### config.mk
export PLATFORM = asap7
export DESIGN_NAME = issue_scoreboard_flat
export DESIGN_NICKNAME = d
export VERILOG_FILES = /design/src/rtl/issue_scoreboard_pkg.sv /design/src/rtl/issue_scoreboard_if.sv /design/src/rtl/issue_scoreboard_slot.sv /design/src/rtl/issue_scoreboard.sv /design/src/flat_wrapper.sv
export SDC_FILE = /design/constraint.sdc
export NUM_CORES = 1
export LEC_CHECK = 0
export ABC_CLOCK_PERIOD_IN_PS = 473
export BUFFER_PORTS_ARGS = -buffer_cell BUFx2_ASAP7_75t_R
export CORE_ASPECT_RATIO = 1.5
export CORE_MARGIN = 0.5
export CORE_UTILIZATION = 35
export CORNER = WC
export DETAILED_ROUTE_END_ITERATION = 16
export GPL_TIMING_DRIVEN = 1
export PLACE_DENSITY_LB_ADDON = 0.25
export SYNTH_ARGS = -nofsm -noshare
export SYNTH_HDL_FRONTEND = slang
export SYNTH_HIERARCHICAL = 1
export SYNTH_MINIMUM_KEEP_SIZE = 0
export SYNTH_SLANG_ARGS = --single-unit
### constraint.sdc
# times in ps, capacitances in fF
create_clock -name clk -period 473 [get_ports clk]
set_clock_uncertainty 5 [all_clocks]
set_input_delay 23.65 -clock clk [delete_from_list [all_inputs] [get_ports clk]]
set_output_delay 23.65 -clock clk [all_outputs]
set_load 0.5 [all_outputs]
### src/rtl/issue_scoreboard_pkg.sv
// Shared ARM issue constants: register mask width, CPSR bit position in a slot,
// default pipeline depth, and slot packing helpers.
package issue_scoreboard_pkg;

  localparam int REG_W         = 16;
  localparam int CPSR_BIT      = 0;
  localparam int SLOT_W        = REG_W + 1;
  localparam int DEPTH_DEFAULT = 3;

  localparam logic [15:0] CNT_MAX = 16'hFFFF;

  // Slot layout: {def_regs, def_cpsr}, CPSR at bit CPSR_BIT
  typedef logic [SLOT_W-1:0] slot_t;

  typedef enum logic [1:0] {
    SLOT_HOLD  = 2'd0,
    SLOT_CLEAR = 2'd1,
    SLOT_LOAD  = 2'd2
  } slot_ctrl_e;

  function automatic slot_t slot_pack(input logic [REG_W-1:0] regs, input logic cpsr);
    return {regs, cpsr};
  endfunction

  function automatic logic [REG_W-1:0] slot_regs(input slot_t s);
    return s[SLOT_W-1:CPSR_BIT+1];
  endfunction

  function automatic logic slot_cpsr(input slot_t s);
    return s[CPSR_BIT];
  endfunction

endpackage

### src/rtl/issue_scoreboard_if.sv
// Issue-stage scoreboard bus: issuing instruction's use/def masks, pipeline
// controls, and the scoreboard's hazard/busy/bubble/statistics outputs.
interface issue_scoreboard_if import issue_scoreboard_pkg::*; ();

  logic             stall;
  logic             flush;
  logic             inbubble;
  logic [REG_W-1:0] use_regs;
  logic             use_cpsr;
  logic [REG_W-1:0] def_regs;
  logic             def_cpsr;
  logic             hazard;
  logic             outbubble;
  logic [REG_W-1:0] busy_regs;
  logic             busy_cpsr;
  logic [15:0]      hazard_cycles;

  modport master (
    output stall, flush, inbubble, use_regs, use_cpsr, def_regs, def_cpsr,
    input  hazard, outbubble, busy_regs, busy_cpsr, hazard_cycles
  );

  modport slave (
    input  stall, flush, inbubble, use_regs, use_cpsr, def_regs, def_cpsr,
    output hazard, outbubble, busy_regs, busy_cpsr, hazard_cycles
  );

endinterface

### src/rtl/issue_scoreboard_slot.sv
// One scoreboard slot: holds an in-flight {def_regs, def_cpsr} with
// hold / clear / load control.
module scoreboard_slot import issue_scoreboard_pkg::*; (
  input  logic       clk,
  input  logic       rst,
  input  slot_ctrl_e ctrl,
  input  slot_t      d,
  output slot_t      q
);

  // Slot register update
  always_ff @(posedge clk) begin
    if (rst) begin
      q <= {SLOT_W{1'b0}};
    end else begin
      case (ctrl)
        SLOT_HOLD:  q <= q;
        SLOT_CLEAR: q <= {SLOT_W{1'b0}};
        SLOT_LOAD:  q <= d;
        default:    q <= {SLOT_W{1'b0}};
      endcase
    end
  end

endmodule

### src/rtl/issue_scoreboard.sv
// In-order issue scoreboard: tracks destination registers/flags of the DEPTH
// instructions between issue and writeback and holds dependent readers.
module issue_scoreboard import issue_scoreboard_pkg::*; #(
  parameter int DEPTH = DEPTH_DEFAULT
) (
  input logic         clk,
  input logic         rst,
  issue_scoreboard_if.slave sb
);

  slot_t       slot_q_s [DEPTH];
  slot_t       busy_s;
  slot_ctrl_e  ctrl_s;
  logic        hazard_s;
  logic        issue_s;
  logic        outbubble_r;
  logic [15:0] hazard_cycles_r;

  // Union of all in-flight definitions
  always_comb begin
    busy_s = {SLOT_W{1'b0}};
    for (int i = 0; i < DEPTH; i++) begin
      busy_s = busy_s | slot_q_s[i];
    end
  end

  // Read-after-write check; the issuing instruction's own defs are irrelevant
  always_comb begin
    hazard_s = 1'b0;
    if (!sb.inbubble) begin
      hazard_s = ((sb.use_regs & slot_regs(busy_s)) != {REG_W{1'b0}}) ||
                 (sb.use_cpsr && slot_cpsr(busy_s));
    end else begin
      hazard_s = 1'b0;
    end
  end

  assign issue_s = !sb.inbubble && !hazard_s;

  // Shared slot control; flush wins over stall
  always_comb begin
    ctrl_s = SLOT_LOAD;
    if (sb.flush) begin
      ctrl_s = SLOT_CLEAR;
    end else if (sb.stall) begin
      ctrl_s = SLOT_HOLD;
    end else begin
      ctrl_s = SLOT_LOAD;
    end
  end

  for (genvar i = 0; i < DEPTH; i++) begin : g_slot
    slot_t d_s;
    if (i == 0) begin : g_head
      assign d_s = issue_s ? slot_pack(sb.def_regs, sb.def_cpsr) : {SLOT_W{1'b0}};
    end else begin : g_shift
      assign d_s = slot_q_s[i-1];
    end
    scoreboard_slot u_slot (
      .clk  (clk),
      .rst  (rst),
      .ctrl (ctrl_s),
      .d    (d_s),
      .q    (slot_q_s[i])
    );
  end

  // Bubble handed to the next stage
  always_ff @(posedge clk) begin
    if (rst) begin
      outbubble_r <= 1'b1;
    end else if (sb.flush) begin
      outbubble_r <= 1'b1;
    end else if (sb.stall) begin
      outbubble_r <= outbubble_r;
    end else begin
      outbubble_r <= sb.inbubble | hazard_s;
    end
  end

  // Saturating count of cycles lost to hazards
  always_ff @(posedge clk) begin
    if (rst) begin
      hazard_cycles_r <= 16'h0000;
    end else if (hazard_s && !sb.stall && !sb.flush && (hazard_cycles_r != CNT_MAX)) begin
      hazard_cycles_r <= hazard_cycles_r + 16'd1;
    end else begin
      hazard_cycles_r <= hazard_cycles_r;
    end
  end

  assign sb.hazard        = hazard_s;
  assign sb.outbubble     = outbubble_r;
  assign sb.busy_regs     = slot_regs(busy_s);
  assign sb.busy_cpsr     = slot_cpsr(busy_s);
  assign sb.hazard_cycles = hazard_cycles_r;

endmodule

### src/flat_wrapper.sv
// flat-port wrapper written by rule: the top's interface ports become plain ports
module issue_scoreboard_flat import issue_scoreboard_pkg::*;
#(
  parameter int DEPTH = DEPTH_DEFAULT
)
  (clk, rst, sb_stall, sb_flush, sb_inbubble, sb_use_regs, sb_use_cpsr, sb_def_regs, sb_def_cpsr, sb_hazard, sb_outbubble, sb_busy_regs, sb_busy_cpsr, sb_hazard_cycles);
  issue_scoreboard_if sb_i ();
  input logic clk;
  input logic rst;
  input wire logic [$bits(sb_i.stall)-1:0] sb_stall;
  input wire logic [$bits(sb_i.flush)-1:0] sb_flush;
  input wire logic [$bits(sb_i.inbubble)-1:0] sb_inbubble;
  input wire logic [$bits(sb_i.use_regs)-1:0] sb_use_regs;
  input wire logic [$bits(sb_i.use_cpsr)-1:0] sb_use_cpsr;
  input wire logic [$bits(sb_i.def_regs)-1:0] sb_def_regs;
  input wire logic [$bits(sb_i.def_cpsr)-1:0] sb_def_cpsr;
  output wire logic [$bits(sb_i.hazard)-1:0] sb_hazard;
  output wire logic [$bits(sb_i.outbubble)-1:0] sb_outbubble;
  output wire logic [$bits(sb_i.busy_regs)-1:0] sb_busy_regs;
  output wire logic [$bits(sb_i.busy_cpsr)-1:0] sb_busy_cpsr;
  output wire logic [$bits(sb_i.hazard_cycles)-1:0] sb_hazard_cycles;
  assign sb_i.stall = sb_stall;
  assign sb_i.flush = sb_flush;
  assign sb_i.inbubble = sb_inbubble;
  assign sb_i.use_regs = sb_use_regs;
  assign sb_i.use_cpsr = sb_use_cpsr;
  assign sb_i.def_regs = sb_def_regs;
  assign sb_i.def_cpsr = sb_def_cpsr;
  assign sb_hazard = sb_i.hazard;
  assign sb_outbubble = sb_i.outbubble;
  assign sb_busy_regs = sb_i.busy_regs;
  assign sb_busy_cpsr = sb_i.busy_cpsr;
  assign sb_hazard_cycles = sb_i.hazard_cycles;
  issue_scoreboard #(.DEPTH(DEPTH)) u_core (.clk(clk), .rst(rst), .sb(sb_i));
endmodule
==> flow_summary.html, run 1 <==
<table>
<tr><th>Metric</th><th>Value</th></tr>
<tr><th colspan="2">Timing</th></tr>
<tr><td>Max Fclk</td><td>1870 MHz</td></tr>
<tr><td>Setup violators final</td><td>34</td></tr>
<tr><td>Number of hold violations in the final report</td><td>0</td></tr>
<tr><td>Final clock period utilization by the worst path</td><td>1.13</td></tr>
<tr><td>Max transition margin</td><td>0.416</td></tr>
<tr><td>RSZ-0062 raised after global routing</td><td>yes</td></tr>
<tr><td>Post-layout worst setup margin</td><td>-62.5 ps</td></tr>
<tr><td>Total count of max-transition violations in the final report</td><td>0</td></tr>
<tr><td>Min Tclk post-route</td><td>536 ps</td></tr>
<tr><td>Slew @ Worst Pin</td><td>187 ps</td></tr>
<tr><th colspan="2">Synthesis</th></tr>
<tr><td>Number of library cell types mapped by synthesis</td><td>29</td></tr>
<tr><td>Syn Nets</td><td>481</td></tr>
<tr><td>Post-synthesis area per instance</td><td>0.121 um^2</td></tr>
<tr><td>Register bit total from synthesis</td><td>68</td></tr>
<tr><td>Cells after synthesis</td><td>442</td></tr>
<tr><td>Warning count from the yosys run</td><td>36</td></tr>
<tr><td>Dominant cells by area after synthesis</td><td>DFFHQNx1_ASAP7_75t_R (37%), OA21x2_ASAP7_75t_R (10%), AND2x2_ASAP7_75t_R (9.4%)</td></tr>
<tr><td>Sequential area share after synthesis</td><td>0.372</td></tr>
<tr><td>Synth top area share</td><td>0.372</td></tr>
<tr><td>Synthesized area</td><td>53.3 um^2</td></tr>
<tr><td>Cell accounting for the most synthesized area</td><td>DFFHQNx1_ASAP7_75t_R</td></tr>
<tr><th colspan="2">Worst setup path</th></tr>
<tr><td>CP startpoint kind</td><td>register</td></tr>
<tr><td>Internal reg-to-reg setup slack</td><td>-55 ps</td></tr>
<tr><td>Depth of the worst register-to-register path</td><td>10</td></tr>
<tr><td>Termination of the worst setup path</td><td>sb_hazard</td></tr>
<tr><td>Arrival time worst endpoint</td><td>507 ps</td></tr>
<tr><td>Worst setup EP type</td><td>primary output</td></tr>
<tr><td>Launch point of the worst path</td><td>u_core/g_slot[0].u_slot/q[10]</td></tr>
<tr><td>Worst-path maximum fanout</td><td>2</td></tr>
<tr><td>CP Data Required Time</td><td>444 ps</td></tr>
<tr><td>Critical setup path kind</td><td>register to primary output</td></tr>
<tr><td>Critical R2R Launch</td><td>u_core/g_slot[1].u_slot/q[15]</td></tr>
<tr><td>Critical register-to-register path endpoint</td><td>u_core/g_slot[0].u_slot/q[10]</td></tr>
<tr><th colspan="2">Clock tree</th></tr>
<tr><td>Clock tree from TritonCTS</td><td>done</td></tr>
<tr><td>Number of clock sinks seen by CTS</td><td>68</td></tr>
<tr><td>Longest Clk Path Bufs</td><td>2</td></tr>
<tr><td>Number of buffers created by CTS</td><td>9</td></tr>
<tr><td>Clock-pin slew reported for the worst setup and hold paths after clock tree synthesis</td><td>34 ps</td></tr>
<tr><td>Total number of H-tree levels</td><td>3</td></tr>
<tr><td>Clock latency reported for the late side of the worst-skew pair</td><td>90 ps</td></tr>
<tr><td>Clock tree root buffer cell</td><td>BUFx4_ASAP7_75t_R</td></tr>
<tr><th colspan="2">Floorplan</th></tr>
<tr><td>Site Rows</td><td>55</td></tr>
<tr><td>Initial standard-cell utilization of the core</td><td>0.359</td></tr>
<tr><td>Core Footprint</td><td>148 um^2</td></tr>
<tr><td>Die boundary height</td><td>16.1 um</td></tr>
<tr><td>I/O pin count</td><td>74</td></tr>
<tr><td>Area of the die</td><td>178 um^2</td></tr>
<tr><td>Horizontal die dimension</td><td>11.1 um</td></tr>
<tr><th colspan="2">GRT</th></tr>
<tr><td>Wire length of the first global-routing pass</td><td>1800 um</td></tr>
<tr><td>Tot GR Track Use</td><td>0.0773</td></tr>
<tr><td>Leftover overflow at the end of global routing</td><td>0</td></tr>
<tr><td>Number of global-route vias before repair</td><td>4158</td></tr>
<tr><td>Pin count of the biggest net entering global routing</td><td>74</td></tr>
<tr><th colspan="2">Drt</th></tr>
<tr><td>Remaining antenna violation count after routing</td><td>0</td></tr>
<tr><td>Total length of routed wires</td><td>1080 um</td></tr>
<tr><td>WL per Instance</td><td>1.48 um</td></tr>
<tr><td>Initial DRC Count</td><td>59</td></tr>
<tr><td>Total number of vias</td><td>4063</td></tr>
<tr><td>Count of TritonRoute iterations in the first routing pass</td><td>4</td></tr>
<tr><td>Detailed-route vias per instance</td><td>5.57</td></tr>
<tr><td>DRC viols</td><td>0</td></tr>
<tr><th colspan="2">Placement</th></tr>
<tr><td>Inst Count DP</td><td>699</td></tr>
<tr><td>Total of buffers placed on input and output ports</td><td>73</td></tr>
<tr><td>Routability cong.</td><td>0.528</td></tr>
<tr><td>Estimated wirelength of the detail-placed design</td><td>800 um</td></tr>
<tr><th colspan="2">Finish</th></tr>
<tr><td>Proportion of layout cells with a drive suffix above 1</td><td>0.557</td></tr>
<tr><td>Final cell count without fillers</td><td>729</td></tr>
<tr><td>Leading cell types in the layout, fill and taps excluded</td><td>BUFx2_ASAP7_75t_R (181), INVx1_ASAP7_75t_R (70), DFFHQNx1_ASAP7_75t_R (68)</td></tr>
<tr><td>Final design utilization</td><td>0.467</td></tr>
<tr><td>Most common cell after layout, fill and taps aside</td><td>BUFx2_ASAP7_75t_R</td></tr>
<tr><td>Area overhead of the layout relative to synthesis</td><td>30.0%</td></tr>
<tr><td>Ant. Diodes</td><td>0</td></tr>
<tr><td>Final-stage net count</td><td>653</td></tr>
<tr><th colspan="2">Power</th></tr>
<tr><td>Leakage dissipation</td><td>1100 nW</td></tr>
<tr><td>Cell Pwr Density</td><td>3800 mW/mm^2</td></tr>
<tr><td>Peak supply drop</td><td>1.36 mV</td></tr>
<tr><th colspan="2">Run status</th></tr>
<tr><td>Failing checks</td><td>negative setup slack</td></tr>
<tr><td>Outcome</td><td>finished with violations</td></tr>
<tr><th colspan="2">Flow run</th></tr>
<tr><td>Max capacitance violation total</td><td>0</td></tr>
<tr><th colspan="2">Min path</th></tr>
<tr><td>Worst min path class</td><td>primary input to register</td></tr>
</table>
-- critical path, stage by stage (launching register included) --
cell                  delay, ps
DFFHQNx1_ASAP7_75t_R         84
INVx1_ASAP7_75t_R            20
OR3x2_ASAP7_75t_R            55
AO222x2_ASAP7_75t_R          64
OR4x1_ASAP7_75t_R            63
BUFx3_ASAP7_75t_R            37
OR2x6_ASAP7_75t_R            39
AND2x4_ASAP7_75t_R           29
BUFx6f_ASAP7_75t_R           24
-- through the flow --
stage                     TNS (ps)  hold slack, ps  worst slack, ps  instance area (um^2)  total power [mW]
after detailed placement      -866            70.3            -35.3                  66.2             0.170
after global placement        -712            69.6            -30.3                  66.2             0.170
after global routing         -2178            2.26            -82.9                  69.3             0.270
after CTS                    -1848            5.11            -68.0                  69.1             0.265
final                        -1534            9.12            -62.5                  69.3             0.263
after floorplan               -739            44.0            -43.7                  53.7             0.163
-- worst min-delay path by stage --
stage	start	endpoint	slack [ps]	cells after the start
finish	sb_def_regs[6]	u_core/g_slot[0].u_slot/q[7]	9	4
global route	sb_def_regs[6]	u_core/g_slot[0].u_slot/q[7]	2	4
CTS	sb_def_regs[6]	u_core/g_slot[0].u_slot/q[7]	5	4
detailed placement	rst	u_core/sb.hazard_cycles[15]	70	2
global placement	rst	u_core/sb.hazard_cycles[15]	70	2
floorplan	rst	u_core/g_slot[0].u_slot/q[0]	44	2
-- final cells by class --
type | count | area [um^2]
Fill cell | 805 | 79.1
Multi-Input combinational cell | 275 | 27.2
Sequential cell | 68 | 19.8
Timing Repair Buffer | 188 | 14.1
Inverter | 72 | 3.21
Tap cell | 110 | 3.21
Clock buffer | 14 | 1.59
Clock inverter | 2 | 0.175
-- cells in the mapped netlist --
master                count
NOR2x2_ASAP7_75t_R        4
BUFx6f_ASAP7_75t_R        7
AND2x2_ASAP7_75t_R       57
NAND2x1_ASAP7_75t_R       4
BUFx12f_ASAP7_75t_R       4
AO22x1_ASAP7_75t_R        3
OR5x1_ASAP7_75t_R         5
OR5x2_ASAP7_75t_R         1
BUFx2_ASAP7_75t_R        10
AOI21x1_ASAP7_75t_R       2
OAI21x1_ASAP7_75t_R       7
OR4x1_ASAP7_75t_R         6
OA33x2_ASAP7_75t_R        1
OA21x2_ASAP7_75t_R       54
OR3x2_ASAP7_75t_R         3
OA31x2_ASAP7_75t_R        4
AND3x1_ASAP7_75t_R       22
DFFHQNx1_ASAP7_75t_R     68
BUFx3_ASAP7_75t_R         6
OR3x1_ASAP7_75t_R        27
OR2x4_ASAP7_75t_R         1
OR2x2_ASAP7_75t_R         2
INVx1_ASAP7_75t_R        72
NOR2x1_ASAP7_75t_R       55
OA211x2_ASAP7_75t_R       9
AO21x1_ASAP7_75t_R        5
AO222x2_ASAP7_75t_R       1
AOI211x1_ASAP7_75t_R      1
AO31x2_ASAP7_75t_R        1
-- what timing repair did --
action	4_1_cts	5_1_grt
resized for setup	8	0
endpoints found under the setup margin	34	35
hold endpoints to repair	4	0
setup buffers	8	2
hold buffers	4	0
pin swaps	7	3
-- sequential cells by signal, summed over array words and instances, names as in the netlist --
| register | count |
|---|---|
| u_core/sb.hazard_cycles | 16 |
| u_core/g_slot.u_slot/q | 51 |
| u_core/sb.outbubble | 1 |
-- metal layers --
metal	global-route usage	routed length [um]	vias to the layer above
M1	-	-	1768
M2	0.167	436	2097
M3	0.159	540	156
M4	0.0212	65	42
M5	0.0291	38	0
M6	0	0	0
M7	0	0	-
-- logic make-up (layout without fill, tap and decap cells) --
kind of cell	Yosys count	in the layout	synth area share
and+or+nand+nor	187	187	0.318
AOI/OAI and AO/OA	88	88	0.189
DFF	68	68	0.372
buffers and inverters	99	276	0.121
-- power breakdown --
group | internal [mW] | switching, mW | leakage [nW] | total [mW]
sequential | 0.134 | 0.000338 | 171 | 0.135
clock | 0.0485 | 0.0482 | 29.9 | 0.0968
combinational | 0.0145 | 0.0159 | 895 | 0.0313
Power figures use the tool's default switching activity.
==> run 2: changes to the inputs <==
--- a/config.mk
+++ b/config.mk
@@ -9,7 +9,7 @@
 export BUFFER_PORTS_ARGS = -buffer_cell BUFx2_ASAP7_75t_R
 export CORE_ASPECT_RATIO = 1.5
 export CORE_MARGIN = 0.5
-export CORE_UTILIZATION = 35
+export CORE_UTILIZATION = 51
 export CORNER = WC
 export DETAILED_ROUTE_END_ITERATION = 16
 export GPL_TIMING_DRIVEN = 1
==> flow_summary.html, run 2 (synthesized netlist as in run 1, its figures left out) <==
<table>
<tr><th>Metric</th><th>Value</th></tr>
<tr><th colspan="2">GRT</th></tr>
<tr><td>Wire length of the first global-routing pass</td><td>1710 um</td></tr>
<tr><td>Number of global-route vias before repair</td><td>4076</td></tr>
<tr><td>Tot GR Track Use</td><td>0.105</td></tr>
<tr><td>Pin count of the biggest net entering global routing</td><td>66</td></tr>
<tr><td>Leftover overflow at the end of global routing</td><td>0</td></tr>
<tr><th colspan="2">Power</th></tr>
<tr><td>Peak supply drop</td><td>1.34 mV</td></tr>
<tr><td>Cell Pwr Density</td><td>4120 mW/mm^2</td></tr>
<tr><td>Power Total</td><td>0.280 mW</td></tr>
<tr><td>Leakage dissipation</td><td>1080 nW</td></tr>
<tr><th colspan="2">Worst setup path</th></tr>
<tr><td>Worst setup EP type</td><td>register</td></tr>
<tr><td>Internal reg-to-reg setup slack</td><td>-42 ps</td></tr>
<tr><td>Critical setup path kind</td><td>register to register</td></tr>
<tr><td>Termination of the worst setup path</td><td>u_core/g_slot[0].u_slot/q[13]</td></tr>
<tr><td>Arrival time worst endpoint</td><td>582 ps</td></tr>
<tr><td>Worst-path maximum fanout</td><td>12</td></tr>
<tr><td>Critical R2R Launch</td><td>u_core/g_slot[0].u_slot/q[4]</td></tr>
<tr><td>Launch point of the worst path</td><td>u_core/g_slot[0].u_slot/q[4]</td></tr>
<tr><td>Critical register-to-register path endpoint</td><td>u_core/g_slot[0].u_slot/q[13]</td></tr>
<tr><td>CP Data Required Time</td><td>540 ps</td></tr>
<tr><td>Depth of the worst register-to-register path</td><td>10</td></tr>
<tr><td>CP startpoint kind</td><td>register</td></tr>
<tr><th colspan="2">Clock tree</th></tr>
<tr><td>Total number of H-tree levels</td><td>3</td></tr>
<tr><td>Clock-pin slew reported for the worst setup and hold paths after clock tree synthesis</td><td>34 ps</td></tr>
<tr><td>Longest Clk Path Bufs</td><td>2</td></tr>
<tr><td>Clock tree root buffer cell</td><td>BUFx4_ASAP7_75t_R</td></tr>
<tr><td>Clock tree from TritonCTS</td><td>done</td></tr>
<tr><td>Clock latency reported for the late side of the worst-skew pair</td><td>91 ps</td></tr>
<tr><td>Number of clock sinks seen by CTS</td><td>68</td></tr>
<tr><td>Number of buffers created by CTS</td><td>9</td></tr>
<tr><th colspan="2">Floorplan</th></tr>
<tr><td>Core Footprint</td><td>103 um^2</td></tr>
<tr><td>Horizontal die dimension</td><td>9.35 um</td></tr>
<tr><td>Site Rows</td><td>46</td></tr>
<tr><td>Area of the die</td><td>126 um^2</td></tr>
<tr><td>Die boundary height</td><td>13.5 um</td></tr>
<tr><td>Initial standard-cell utilization of the core</td><td>0.519</td></tr>
<tr><td>I/O pin count</td><td>74</td></tr>
<tr><th colspan="2">Finish</th></tr>
<tr><td>Max reg flops</td><td>51</td></tr>
<tr><td>Final design utilization</td><td>0.664</td></tr>
<tr><td>Most common cell after layout, fill and taps aside</td><td>BUFx2_ASAP7_75t_R</td></tr>
<tr><td>Proportion of layout cells with a drive suffix above 1</td><td>0.548</td></tr>
<tr><td>Register bank with the most flops</td><td>u_core/g_slot.u_slot/q</td></tr>
<tr><td>Ant. Diodes</td><td>0</td></tr>
<tr><td>Final cell count without fillers</td><td>696</td></tr>
<tr><td>Leading cell types in the layout, fill and taps excluded</td><td>BUFx2_ASAP7_75t_R (164), INVx1_ASAP7_75t_R (69), DFFHQNx1_ASAP7_75t_R (68)</td></tr>
<tr><td>Final-stage net count</td><td>639</td></tr>
<tr><td>Area overhead of the layout relative to synthesis</td><td>27.8%</td></tr>
<tr><th colspan="2">Timing</th></tr>
<tr><td>Worst hold margin</td><td>7.48 ps</td></tr>
<tr><td>Total count of max-transition violations in the final report</td><td>0</td></tr>
<tr><td>Min Tclk post-route</td><td>515 ps</td></tr>
<tr><td>Number of hold violations in the final report</td><td>0</td></tr>
<tr><td>RSZ-0062 raised after global routing</td><td>yes</td></tr>
<tr><td>Max Fclk</td><td>1940 MHz</td></tr>
<tr><td>Slew @ Worst Pin</td><td>180 ps</td></tr>
<tr><td>Setup violators final</td><td>34</td></tr>
<tr><td>Max transition margin</td><td>0.439</td></tr>
<tr><td>Post-layout worst setup margin</td><td>-41.8 ps</td></tr>
<tr><td>Final clock period utilization by the worst path</td><td>1.09</td></tr>
<tr><th colspan="2">Drt</th></tr>
<tr><td>M3 WL post-DR</td><td>518 um</td></tr>
<tr><td>Initial DRC Count</td><td>66</td></tr>
<tr><td>Remaining antenna violation count after routing</td><td>0</td></tr>
<tr><td>Detailed-route vias per instance</td><td>5.77</td></tr>
<tr><td>Routed M4 length</td><td>69 um</td></tr>
<tr><td>DRC viols</td><td>0</td></tr>
<tr><td>Total length of routed wires</td><td>994 um</td></tr>
<tr><td>Total number of vias</td><td>4016</td></tr>
<tr><td>Count of TritonRoute iterations in the first routing pass</td><td>4</td></tr>
<tr><td>Length of routed wiring on M2</td><td>386 um</td></tr>
<tr><td>WL per Instance</td><td>1.43 um</td></tr>
<tr><th colspan="2">Run status</th></tr>
<tr><td>Outcome</td><td>finished with violations</td></tr>
<tr><td>Failing checks</td><td>negative setup slack</td></tr>
<tr><th colspan="2">Min path</th></tr>
<tr><td>Worst min path class</td><td>primary input to register</td></tr>
<tr><th colspan="2">Placement</th></tr>
<tr><td>Inst Count DP</td><td>668</td></tr>
<tr><td>Estimated wirelength of the detail-placed design</td><td>744 um</td></tr>
<tr><td>Routability cong.</td><td>0.542</td></tr>
<tr><td>Total of buffers placed on input and output ports</td><td>73</td></tr>
<tr><th colspan="2">Flow run</th></tr>
<tr><td>Max capacitance violation total</td><td>0</td></tr>
</table>
==> run 2: metal layers <==
metal / GRT usage / vias to the layer above / part of all wire
M1: - / 1739 / -
M2: 0.216 / 2066 / 0.39
M3: 0.226 / 178 / 0.52
M4: 0.0386 / 33 / 0.069
M5: 0.0264 / 0 / 0.019
M6: 0 / 0 / 0
M7: 0 / - / 0
==> run 2: worst min path at each step <==
stage | startpoint | endpoint | slack, ps | cells after the start
after floorplan | rst | u_core/g_slot[0].u_slot/q[0] | 44 | 2
after global routing | sb_def_regs[2] | u_core/g_slot[0].u_slot/q[3] | 3 | 4
after CTS | sb_def_regs[15] | u_core/g_slot[0].u_slot/q[16] | 5 | 4
final | sb_def_regs[15] | u_core/g_slot[0].u_slot/q[16] | 7 | 4
after global placement | rst | u_core/sb.hazard_cycles[15] | 70 | 2
after detailed placement | rst | u_core/sb.hazard_cycles[15] | 72 | 2
==> run 2: per-stage QoR <==
stage | setup WS (ps) | setup TNS, ps | cell area [um^2]
after CTS | -49.3 | -1364 | 67.9
after global placement | -10.3 | -164 | 64.7
after detailed placement | -18.0 | -327 | 64.7
final | -41.8 | -1181 | 68.1
after global routing | -58.9 | -1700 | 68.1
after floorplan | -43.7 | -739 | 53.7
==> run 2: timing repair <==
item,in CTS,in global routing
hold endpoints to repair,4,0
gates resized for setup,8,1
hold buffers,4,0
setup buffers,7,2
setup endpoints to repair,32,34
pin swaps,5,4
==> run 2: power breakdown <==
| part | leakage (nW) | switching [mW] | internal [mW] |
|---|---|---|---|
| registers | 171 | 0.000350 | 0.134 |
| clock network | 40.4 | 0.0473 | 0.0677 |
| logic | 866 | 0.0154 | 0.0141 |
==> run 2: area by class of cell <==
| cell class | instances | area (um^2) |
|---|---|---|
| timing repair buffer | 174 | 13.0 |
| clock buffer | 14 | 2.08 |
| inverter | 72 | 3.22 |
| fill | 590 | 34.5 |
| tap | 92 | 2.68 |
| sequential | 68 | 19.8 |
| multi-input combinational | 275 | 27.2 |
| clock inverter | 1 | 0.0729 |
==> run 2: critical path: stages, from the launching register on <==
cell and delay, ps:
DFFHQNx1_ASAP7_75t_R 83, INVx1_ASAP7_75t_R 21, OR3x2_ASAP7_75t_R 56, AO222x2_ASAP7_75t_R 64, OR4x1_ASAP7_75t_R 66, BUFx2_ASAP7_75t_R 42
NOR2x2_ASAP7_75t_R 24, BUFx6f_ASAP7_75t_R 35, AND3x1_ASAP7_75t_R 38, AND2x2_ASAP7_75t_R 30, OA21x2_ASAP7_75t_R 30
==> run 3: changes to the inputs <==
--- a/config.mk
+++ b/config.mk
@@ -9,7 +9,7 @@
 export BUFFER_PORTS_ARGS = -buffer_cell BUFx2_ASAP7_75t_R
 export CORE_ASPECT_RATIO = 1.5
 export CORE_MARGIN = 0.5
-export CORE_UTILIZATION = 51
+export CORE_UTILIZATION = 30
 export CORNER = WC
 export DETAILED_ROUTE_END_ITERATION = 16
 export GPL_TIMING_DRIVEN = 1
==> flow_summary.html, run 3 (synthesized netlist as in run 1, its figures left out) <==
<table>
<tr><th>Metric</th><th>Value</th></tr>
<tr><th colspan="2">Floorplan</th></tr>
<tr><td>Initial standard-cell utilization of the core</td><td>0.305</td></tr>
<tr><td>I/O pin count</td><td>74</td></tr>
<tr><td>Die boundary height</td><td>17.3 um</td></tr>
<tr><td>Core Footprint</td><td>175 um^2</td></tr>
<tr><td>Site Rows</td><td>60</td></tr>
<tr><td>Horizontal die dimension</td><td>11.9 um</td></tr>
<tr><td>Area of the die</td><td>206 um^2</td></tr>
<tr><th colspan="2">GRT</th></tr>
<tr><td>Leftover overflow at the end of global routing</td><td>0</td></tr>
<tr><td>Tot GR Track Use</td><td>0.0703</td></tr>
<tr><td>Pin count of the biggest net entering global routing</td><td>55</td></tr>
<tr><td>Number of global-route vias before repair</td><td>4203</td></tr>
<tr><td>Wire length of the first global-routing pass</td><td>1850 um</td></tr>
<tr><th colspan="2">Timing</th></tr>
<tr><td>Min Tclk post-route</td><td>541 ps</td></tr>
<tr><td>Max Fclk</td><td>1850 MHz</td></tr>
<tr><td>Post-layout worst setup margin</td><td>-68.4 ps</td></tr>
<tr><td>RSZ-0062 raised after global routing</td><td>yes</td></tr>
<tr><td>Number of hold violations in the final report</td><td>0</td></tr>
<tr><td>Setup violators final</td><td>34</td></tr>
<tr><td>Worst hold margin</td><td>6.87 ps</td></tr>
<tr><td>Max transition margin</td><td>0.587</td></tr>
<tr><td>Final clock period utilization by the worst path</td><td>1.14</td></tr>
<tr><td>Slew @ Worst Pin</td><td>132 ps</td></tr>
<tr><td>Total count of max-transition violations in the final report</td><td>0</td></tr>
<tr><th colspan="2">Power</th></tr>
<tr><td>Sequential cell fraction of total power</td><td>0.489</td></tr>
<tr><td>Leakage dissipation</td><td>1100 nW</td></tr>
<tr><td>Cell Pwr Density</td><td>3950 mW/mm^2</td></tr>
<tr><td>Clk pwr share</td><td>0.392</td></tr>
<tr><td>Switching share of total power</td><td>0.248</td></tr>
<tr><td>Net load switching power</td><td>0.0683 mW</td></tr>
<tr><td>P_int</td><td>0.206 mW</td></tr>
<tr><td>Peak supply drop</td><td>2.04 mV</td></tr>
<tr><td>Share of power burned in combinational logic</td><td>0.119</td></tr>
<tr><th colspan="2">Worst setup path</th></tr>
<tr><td>Buffers &amp; Inverters on Critical Path</td><td>3</td></tr>
<tr><td>Worst-path cell with the longest stage delay</td><td>DFFHQNx1_ASAP7_75t_R</td></tr>
<tr><td>Internal reg-to-reg setup slack</td><td>-51 ps</td></tr>
<tr><td>CP startpoint kind</td><td>register</td></tr>
<tr><td>Worst setup EP type</td><td>primary output</td></tr>
<tr><td>Worst-path cell chain</td><td>INVx1, OR3x2, AO222x2, OR4x1, BUFx3, OR2x6, AND2x4, BUFx6f</td></tr>
<tr><td>Arrival time worst endpoint</td><td>513 ps</td></tr>
<tr><td>Kind of cell adding the most delay to the critical path</td><td>simple AND/OR/NAND/NOR gates</td></tr>
<tr><td>CP Data Required Time</td><td>444 ps</td></tr>
<tr><td>Worst-path maximum fanout</td><td>2</td></tr>
<tr><td>Critical setup path kind</td><td>register to primary output</td></tr>
<tr><td>Largest stage delay, worst path</td><td>86 ps</td></tr>
<tr><th colspan="2">Placement</th></tr>
<tr><td>Total of buffers placed on input and output ports</td><td>73</td></tr>
<tr><td>Estimated wirelength of the detail-placed design</td><td>844 um</td></tr>
<tr><td>Routability cong.</td><td>0.515</td></tr>
<tr><td>Inst Count DP</td><td>705</td></tr>
<tr><th colspan="2">Finish</th></tr>
<tr><td>Leading cell types in the layout, fill and taps excluded</td><td>BUFx2_ASAP7_75t_R (173), INVx1_ASAP7_75t_R (70), DFFHQNx1_ASAP7_75t_R (68)</td></tr>
<tr><td>Register bank with the most flops</td><td>u_core/g_slot.u_slot/q</td></tr>
<tr><td>Area overhead of the layout relative to synthesis</td><td>30.9%</td></tr>
<tr><td>Ant. Diodes</td><td>0</td></tr>
<tr><td>Proportion of layout cells with a drive suffix above 1</td><td>0.555</td></tr>
<tr><td>Final-stage net count</td><td>650</td></tr>
<tr><td>Most common cell after layout, fill and taps aside</td><td>BUFx2_ASAP7_75t_R</td></tr>
<tr><td>Fillers</td><td>952</td></tr>
<tr><td>Final cell count without fillers</td><td>736</td></tr>
<tr><td>Max reg flops</td><td>51</td></tr>
<tr><th colspan="2">Drt</th></tr>
<tr><td>DRC viols</td><td>0</td></tr>
<tr><td>Detailed-route vias per instance</td><td>5.57</td></tr>
<tr><td>Initial DRC Count</td><td>48</td></tr>
<tr><td>Total number of vias</td><td>4099</td></tr>
<tr><td>Remaining antenna violation count after routing</td><td>0</td></tr>
<tr><td>Count of TritonRoute iterations in the first routing pass</td><td>2</td></tr>
<tr><td>Total length of routed wires</td><td>1150 um</td></tr>
<tr><td>WL per Instance</td><td>1.57 um</td></tr>
<tr><th colspan="2">Min path</th></tr>
<tr><td>Worst min path class</td><td>primary input to register</td></tr>
<tr><th colspan="2">Clock tree</th></tr>
<tr><td>Longest Clk Path Bufs</td><td>2</td></tr>
<tr><td>Clock tree from TritonCTS</td><td>done</td></tr>
<tr><td>Number of clock sinks seen by CTS</td><td>68</td></tr>
<tr><td>Clock tree root buffer cell</td><td>BUFx4_ASAP7_75t_R</td></tr>
<tr><td>Clock latency reported for the late side of the worst-skew pair</td><td>92 ps</td></tr>
<tr><td>Clock-pin slew reported for the worst setup and hold paths after clock tree synthesis</td><td>37 ps</td></tr>
<tr><td>Number of buffers created by CTS</td><td>9</td></tr>
<tr><td>Total number of H-tree levels</td><td>3</td></tr>
<tr><th colspan="2">Run status</th></tr>
<tr><td>Outcome</td><td>finished with violations</td></tr>
<tr><td>Failing checks</td><td>negative setup slack</td></tr>
<tr><th colspan="2">Flow run</th></tr>
<tr><td>Max capacitance violation total</td><td>0</td></tr>
</table>
## run 3: path summary, 6_finish.rpt
kind                                                    start                           end  depth (start not counted)
worst max register to register  u_core/g_slot[0].u_slot/q[11]  u_core/g_slot[0].u_slot/q[4]                         10
worst min-delay path                           sb_def_regs[4]  u_core/g_slot[0].u_slot/q[5]                          4
worst min register to register    u_core/sb.hazard_cycles[15]   u_core/sb.hazard_cycles[15]                          1
worst max-delay path            u_core/g_slot[0].u_slot/q[11]                     sb_hazard                          8
## run 3: timing repair
item / CTS / global route
resized for setup: 10 / 0
pin swaps: 8 / 3
cloned: 2 / 0
endpoints found under the setup margin: 33 / 35
setup buffers: 5 / 4
endpoints found under the hold margin: 4 / 0
hold buffers: 4 / 0
## run 3: power groups by stage
| stage | logic [mW] | clock network (mW) | registers (mW) |
|---|---|---|---|
| finish | 0.0328 | 0.108 | 0.135 |
| global placement | 0.0297 | 0 | 0.140 |
| detailed placement | 0.0299 | 0 | 0.140 |
| CTS | 0.0331 | 0.109 | 0.135 |
| global route | 0.0346 | 0.113 | 0.135 |
| floorplan | 0.0228 | 0 | 0.140 |
## run 3: metrics by stage
step                      worst slack [ps]  instance area, um^2   util  setup TNS, ps  total power [mW]
final                                -68.4                 69.8  0.399          -1401             0.276
after global routing                 -84.7                 69.8  0.399          -1897             0.283
after CTS                            -75.9                 69.5  0.397          -1586             0.277
after floorplan                      -43.7                 53.7      -           -739             0.163
after global placement               -23.5                 66.3  0.379           -550             0.170
after detailed placement             -30.7                 66.3  0.379           -692             0.170
## run 3: metal layers
metal / track usage / up-vias / wire [um]
M7: 0 / - / 0
M6: 0 / 0 / 0
M5: 0.0243 / 0 / 37
M4: 0.0161 / 50 / 57
M3: 0.152 / 141 / 602
M2: 0.148 / 2144 / 455
M1: - / 1764 / -
## run 3: area by class of cell
| class | instances | area (um^2) | share of cell area |
|---|---|---|---|
| Tap cell | 120 | 3.50 | 0.0502 |
| Inverter | 72 | 3.21 | 0.0460 |
| Clock inverter | 4 | 0.321 | 0.00460 |
| Clock buffer | 12 | 1.68 | 0.0240 |
| Multi-Input combinational cell | 276 | 27.3 | 0.391 |
| Timing Repair Buffer | 184 | 14.0 | 0.200 |
| Sequential cell | 68 | 19.8 | 0.284 |
## run 3: worst reg2reg max path, stage by stage, from the launching register on
cell                  delay (ps)
DFFHQNx1_ASAP7_75t_R          86
INVx1_ASAP7_75t_R             22
OR3x2_ASAP7_75t_R             56
AO222x2_ASAP7_75t_R           61
OR4x1_ASAP7_75t_R             65
BUFx2_ASAP7_75t_R             42
NOR2x2_ASAP7_75t_R            29
BUFx6f_ASAP7_75t_R            38
AND3x1_ASAP7_75t_R            37
AND2x2_ASAP7_75t_R            31
OA21x2_ASAP7_75t_R            31
